===== src/rtl/hazard_unit.sv =====
// Hazard, forwarding and data-memory wait control for the 5-stage ARM pipeline.
// Drives forward muxes, stall/flush enables, a wait/timeout FSM and debug counters.
module hazard_unit #(
  parameter int MEM_TIMEOUT = 16,
  parameter int CNT_W       = 16
) (
  input  logic             clk,
  input  logic             reset,
  input  logic [3:0]       Ra1D,
  input  logic [3:0]       Ra2D,
  input  logic [3:0]       Ra1E,
  input  logic [3:0]       Ra2E,
  input  logic [3:0]       WA3E,
  input  logic [3:0]       WA3M,
  input  logic [3:0]       WA3W,
  input  logic             RegWriteM,
  input  logic             RegWriteW,
  input  logic             MemtoRegE,
  input  logic             PCSrcD,
  input  logic             PCSrcE,
  input  logic             PCSrcM,
  input  logic             PCSrcW,
  input  logic             BranchTakenE,
  input  logic             MemReqM,
  input  logic             MemReadyM,
  output logic [1:0]       ForwardAE,
  output logic [1:0]       ForwardBE,
  output logic             StallF,
  output logic             StallD,
  output logic             StallE,
  output logic             StallM,
  output logic             FlushD,
  output logic             FlushE,
  output logic             FlushW,
  output logic             MemErr,
  output logic [CNT_W-1:0] StallCycles,
  output logic [CNT_W-1:0] FlushCycles
);

  typedef enum logic [1:0] {
    IDLE,
    WAIT,
    ERR
  } state_t;

  localparam int WCW = $clog2(MEM_TIMEOUT) + 1;
  localparam logic [WCW-1:0] WLAST = WCW'(MEM_TIMEOUT - 1);

  state_t         state;
  state_t         nextState;
  logic [WCW-1:0] waitCnt;
  logic [WCW-1:0] waitCntNext;

  logic ldrStall;
  logic pcWrPend;
  logic memStall;

  // R15 reads the PC, never a forwarded result
  always_comb begin
    ForwardAE = 2'b00;
    if (RegWriteM && Ra1E == WA3M && Ra1E != 4'd15)
      ForwardAE = 2'b10;
    else if (RegWriteW && Ra1E == WA3W && Ra1E != 4'd15)
      ForwardAE = 2'b01;
  end

  always_comb begin
    ForwardBE = 2'b00;
    if (RegWriteM && Ra2E == WA3M && Ra2E != 4'd15)
      ForwardBE = 2'b10;
    else if (RegWriteW && Ra2E == WA3W && Ra2E != 4'd15)
      ForwardBE = 2'b01;
  end

  assign ldrStall = MemtoRegE
                  & ((Ra1D == WA3E) | (Ra2D == WA3E));
  assign pcWrPend = PCSrcD | PCSrcE | PCSrcM;
  assign memStall = (state == IDLE & MemReqM & ~MemReadyM)
                  | (state == WAIT)
                  | (state == ERR);

  // a frozen pipeline must not lose instructions to a flush
  always_comb begin
    StallF = ldrStall | pcWrPend;
    StallD = ldrStall;
    StallE = 1'b0;
    StallM = 1'b0;
    FlushD = pcWrPend | PCSrcW | BranchTakenE;
    FlushE = ldrStall | BranchTakenE;
    FlushW = 1'b0;
    if (memStall) begin
      StallF = 1'b1;
      StallD = 1'b1;
      StallE = 1'b1;
      StallM = 1'b1;
      FlushD = 1'b0;
      FlushE = 1'b0;
      FlushW = 1'b1;
    end
  end

  always_comb begin
    nextState   = state;
    waitCntNext = waitCnt;
    unique case (state)
      IDLE: begin
        if (MemReqM && !MemReadyM) begin
          nextState   = WAIT;
          waitCntNext = WCW'(1);
        end
      end
      WAIT: begin
        if (MemReadyM) begin
          nextState   = IDLE;
          waitCntNext = '0;
        end else if (waitCnt == WLAST) begin
          nextState = ERR;
        end else begin
          waitCntNext = waitCnt + WCW'(1);
        end
      end
      ERR: begin
        nextState = ERR;
      end
      default: begin
        nextState   = IDLE;
        waitCntNext = '0;
      end
    endcase
  end

  always_ff @(posedge clk or posedge reset) begin
    if (reset) begin
      state   <= IDLE;
      waitCnt <= '0;
      MemErr  <= 1'b0;
    end else begin
      state   <= nextState;
      waitCnt <= waitCntNext;
      if (nextState == ERR)
        MemErr <= 1'b1;
    end
  end

  always_ff @(posedge clk or posedge reset) begin
    if (reset) begin
      StallCycles <= '0;
      FlushCycles <= '0;
    end else begin
      if (StallF && StallCycles != '1)
        StallCycles <= StallCycles + CNT_W'(1);
      if (FlushE && FlushCycles != '1)
        FlushCycles <= FlushCycles + CNT_W'(1);
    end
  end

endmodule


===== config.mk =====
export PLATFORM = ihp-sg13g2
export DESIGN_NAME = hazard_unit
export DESIGN_NICKNAME = d
export VERILOG_FILES = /design/src/rtl/hazard_unit.sv
export SDC_FILE = /design/constraint.sdc
export NUM_CORES = 1
export LEC_CHECK = 0
export ABC_CLOCK_PERIOD_IN_PS = 1050
export BUFFER_PORTS_ARGS = -buffer_cell sg13g2_buf_2
export CAP_MARGIN = 5
export CORE_UTILIZATION = 47
export CTS_CLUSTER_SIZE = 4
export DETAILED_ROUTE_END_ITERATION = 10
export PLACE_DENSITY = 0.78
export SYNTH_ARGS = -nofsm -noshare
export SYNTH_HDL_FRONTEND = slang
export SYNTH_SLANG_ARGS = --single-unit

===== constraint.sdc =====
create_clock -name clk -period 1.05 [get_ports clk]
set_input_delay 0.0525 -clock clk [delete_from_list [all_inputs] [get_ports clk]]
set_output_delay 0.0525 -clock clk [all_outputs]
set_load 0.005 [all_outputs]

==> flow_summary.ini <==
[sta]
setup_violations = 31
clock-skew-final_ps = 10.1
relSlewSlack = 0.903
min_period_over_period = 1.19
drv_fanout = 0
setup-tns-final_ps = -2410
fin_crit_ps = 1250
worstMarginPinSlew_ps = 242
whs_ps = 149
slew_violations = 0
fmax_mhz = 803
setup_slack_ps = -196
rsz0062_at_grt = true
hold_viol_final = 0

[floorplanning]
die_h_um = 130
fp.dieW_um = 130
initial_utilization = 0.492
rows = 24
core_sq_um = 8530
ios = 84
dieArea_sq_um = 16800
n_tap_cell = 0

[yosys]
yosysMostFrequentCell = xnor2_1
synth_top_area_cell = dfrbpq_1
syn_avg_cell_area_sq_um = 16.9
yosys.area.top_type_share = 0.466
netlist_top_cells_area = dfrbpq_1 (47%), xnor2_1 (14%), nand4_1 (6.0%)
synthTopCellsByCount = xnor2_1 (41), dfrbpq_1 (40), nand4_1 (23)
synth_cell_types = 28
yosys_warnings = 1
synth_area_sq_um = 4200
synth_seq_area_share = 0.466
synth_cells = 248
synth_ff_type = dfrbpq_1
synth_seq_cells = 40
synth_nets = 288

[global_route]
grt_first_pass_wirelength_um = 14500
overflow = 0
grtUsageTotal = 0.0786
grt_pass1_vias = 2357
antenna_found_initial = 0
grt_start_max_net_pins = 9

[setup_path]
crit_chain = nand4_1, buf_2, buf_8, nor2_2, nand4_1, buf_4, nor4_2, xor2_1
critPathRequiredTime_ps = 1140
cp_num_buf_inv = 3
cp_common_cell = nand4_1
worst-r2r-cell-count = 8
arrival_ps = 1340
end_kind = flop
crit_type = reg2reg
crit_family = simple AND/OR/NAND/NOR gates
critPathSlowestCell = dfrbpq_2
cp_max_fo = 6
max_stage_delay_ps = 190
crit_cells = 8
cp-start-kind = flop

[clock_tree]
cts_buffer_depth = 2
cts.sinks = 40
cts_root_buf = buf_4
cts_tree = done
clk_latency_ps = 230
cts.clk_slew.worst_paths_ps = 50
htreeDepth = 3
cts_buffers = 9

[pwr]
p_leak_nw = 193
p_int_mw = 3.47
powerDensity_nw_per_um2 = 726
p_total_mw = 4.45
power.share.clock = 0.170
seqPwrFrac = 0.573
combinationalPowerShare = 0.256
vdd_drop_max_v = 0.0246
switching_share = 0.221
netSwitchingPower_uw = 981

[finish]
areaGrowthSynthToFinish_pct = 45.8
nFillCells = 405
layout-drive-gt1-share = 0.338
nNetsFinal = 467
instances_no_fill = 432
diodes = 0
finish.instance_area_sq_um = 6130

[routing]
ant_nets = 0
drc = 0
vias_per_cell = 5.72
wirelength_um = 10700
wl_per_cell_um = 24.7
first_pass_iters = 4
drtIter0Drc = 178
vias = 2470

[min_path]
hold_class = in2reg
holdPathStages = 4

[placement]
placed_cells = 399
gp_congestion = 0.508
hpwlAfterDp_um = 7740
placed_area_sq_um = 5490
io_buffers = 83

[outcome]
status = complete, but fails checks
violations = setup timing

[flow_run]
maxCapViolCount = 0
cells in the final DEF (no fill, tap or decap), types with 4 or more instances in the layout:
master and n:
mux2_1 5, a21oi_1 5, nor2_2 4, buf_1 77, and2_1 11, buf_4 12, nand2_1 8, buf_2 92
xor2_1 5, a21o_1 4, buf_8 8, nand4_1 23, and3_1 4, nand3_1 19, inv_1 13, o21ai_1 7
nor2_1 6, and4_1 7, or2_1 6, xnor2_1 41, a21oi_2 5, nor3_2 4, dfrbpq_2 10, dfrbpq_1 30
final cells by class:
type	count	area, sq um	area share
Multi-Input combinational cell	187	2210	0.361
Timing Repair Buffer	175	1670	0.272
Sequential cell	40	1980	0.323
Inverter	14	88.9	0.0145
Clock buffer	16	181	0.0296
tightest hold or removal path, stage by stage:
cell and delay (ps):
buf_2 60, buf_1 80, o21ai_1 120, a21oi_1 40
sequential cells by signal, summed over array words and instances, names as in the netlist:
register,flops
MemErr,1
StallCycles,16
waitCnt,5
FlushCycles,16
state,2
path summary, 6_finish.rpt:
| check | startpoint | slack (ps) | to |
|---|---|---|---|
| setup / recovery | FlushCycles[2] | -200 | FlushCycles[12] |
| hold / removal | MemReqM | 150 | state[0] |
| max in group asynchronous | reset | 560 | FlushCycles[14] |
| min in group asynchronous | reset | 180 | StallCycles[6] |
| setup reg to reg | FlushCycles[2] | -200 | FlushCycles[12] |
| hold reg to reg | waitCnt[4] | 310 | waitCnt[4] |
power by group through the flow:
stage	logic, mW	registers [mW]	clock network (mW)
2_1_floorplan	0.365	2.67	0
3_3_place_gp	0.975	2.56	0
3_5_place_dp	1.01	2.57	0
4_1_cts	1.03	2.55	0.762
5_1_grt	1.27	2.56	0.825
6_report	1.14	2.55	0.758
layer usage:
metal   wire, um  vias up  GRT usage  share of wire
Metal1         -     1276          -              -
Metal2      6270     1089      0.224           0.59
Metal3      3750      101      0.105           0.35
Metal4       627        4          0          0.059
Metal5        21        -          0         0.0020
metrics by stage:
| step | util | worst slack (ps) |
|---|---|---|
| after floorplan | - | -58.5 |
| after global placement | 0.643 | -69.4 |
| after detailed placement | 0.643 | -133 |
| after CTS | 0.677 | -71.0 |
| after global routing | 0.718 | -227 |
| final | 0.718 | -196 |
repair_timing:
action | 4_1_cts | 5_1_grt
gates resized for setup | 12 | 34
pin swaps | 20 | 13
setup buffers | 6 | 12
hold buffers | 0 | 0
endpoints found under the setup margin | 36 | 41
kinds of logic after synthesis:
group | after synthesis | synth area share
simple gates | 109 | 0.254
xor+xnor | 46 | 0.159
buf+inv | 21 | 0.0324
flops | 40 | 0.466
compound gates | 27 | 0.0665
mux | 5 | 0.0216
(Power assumes the default switching activity.)
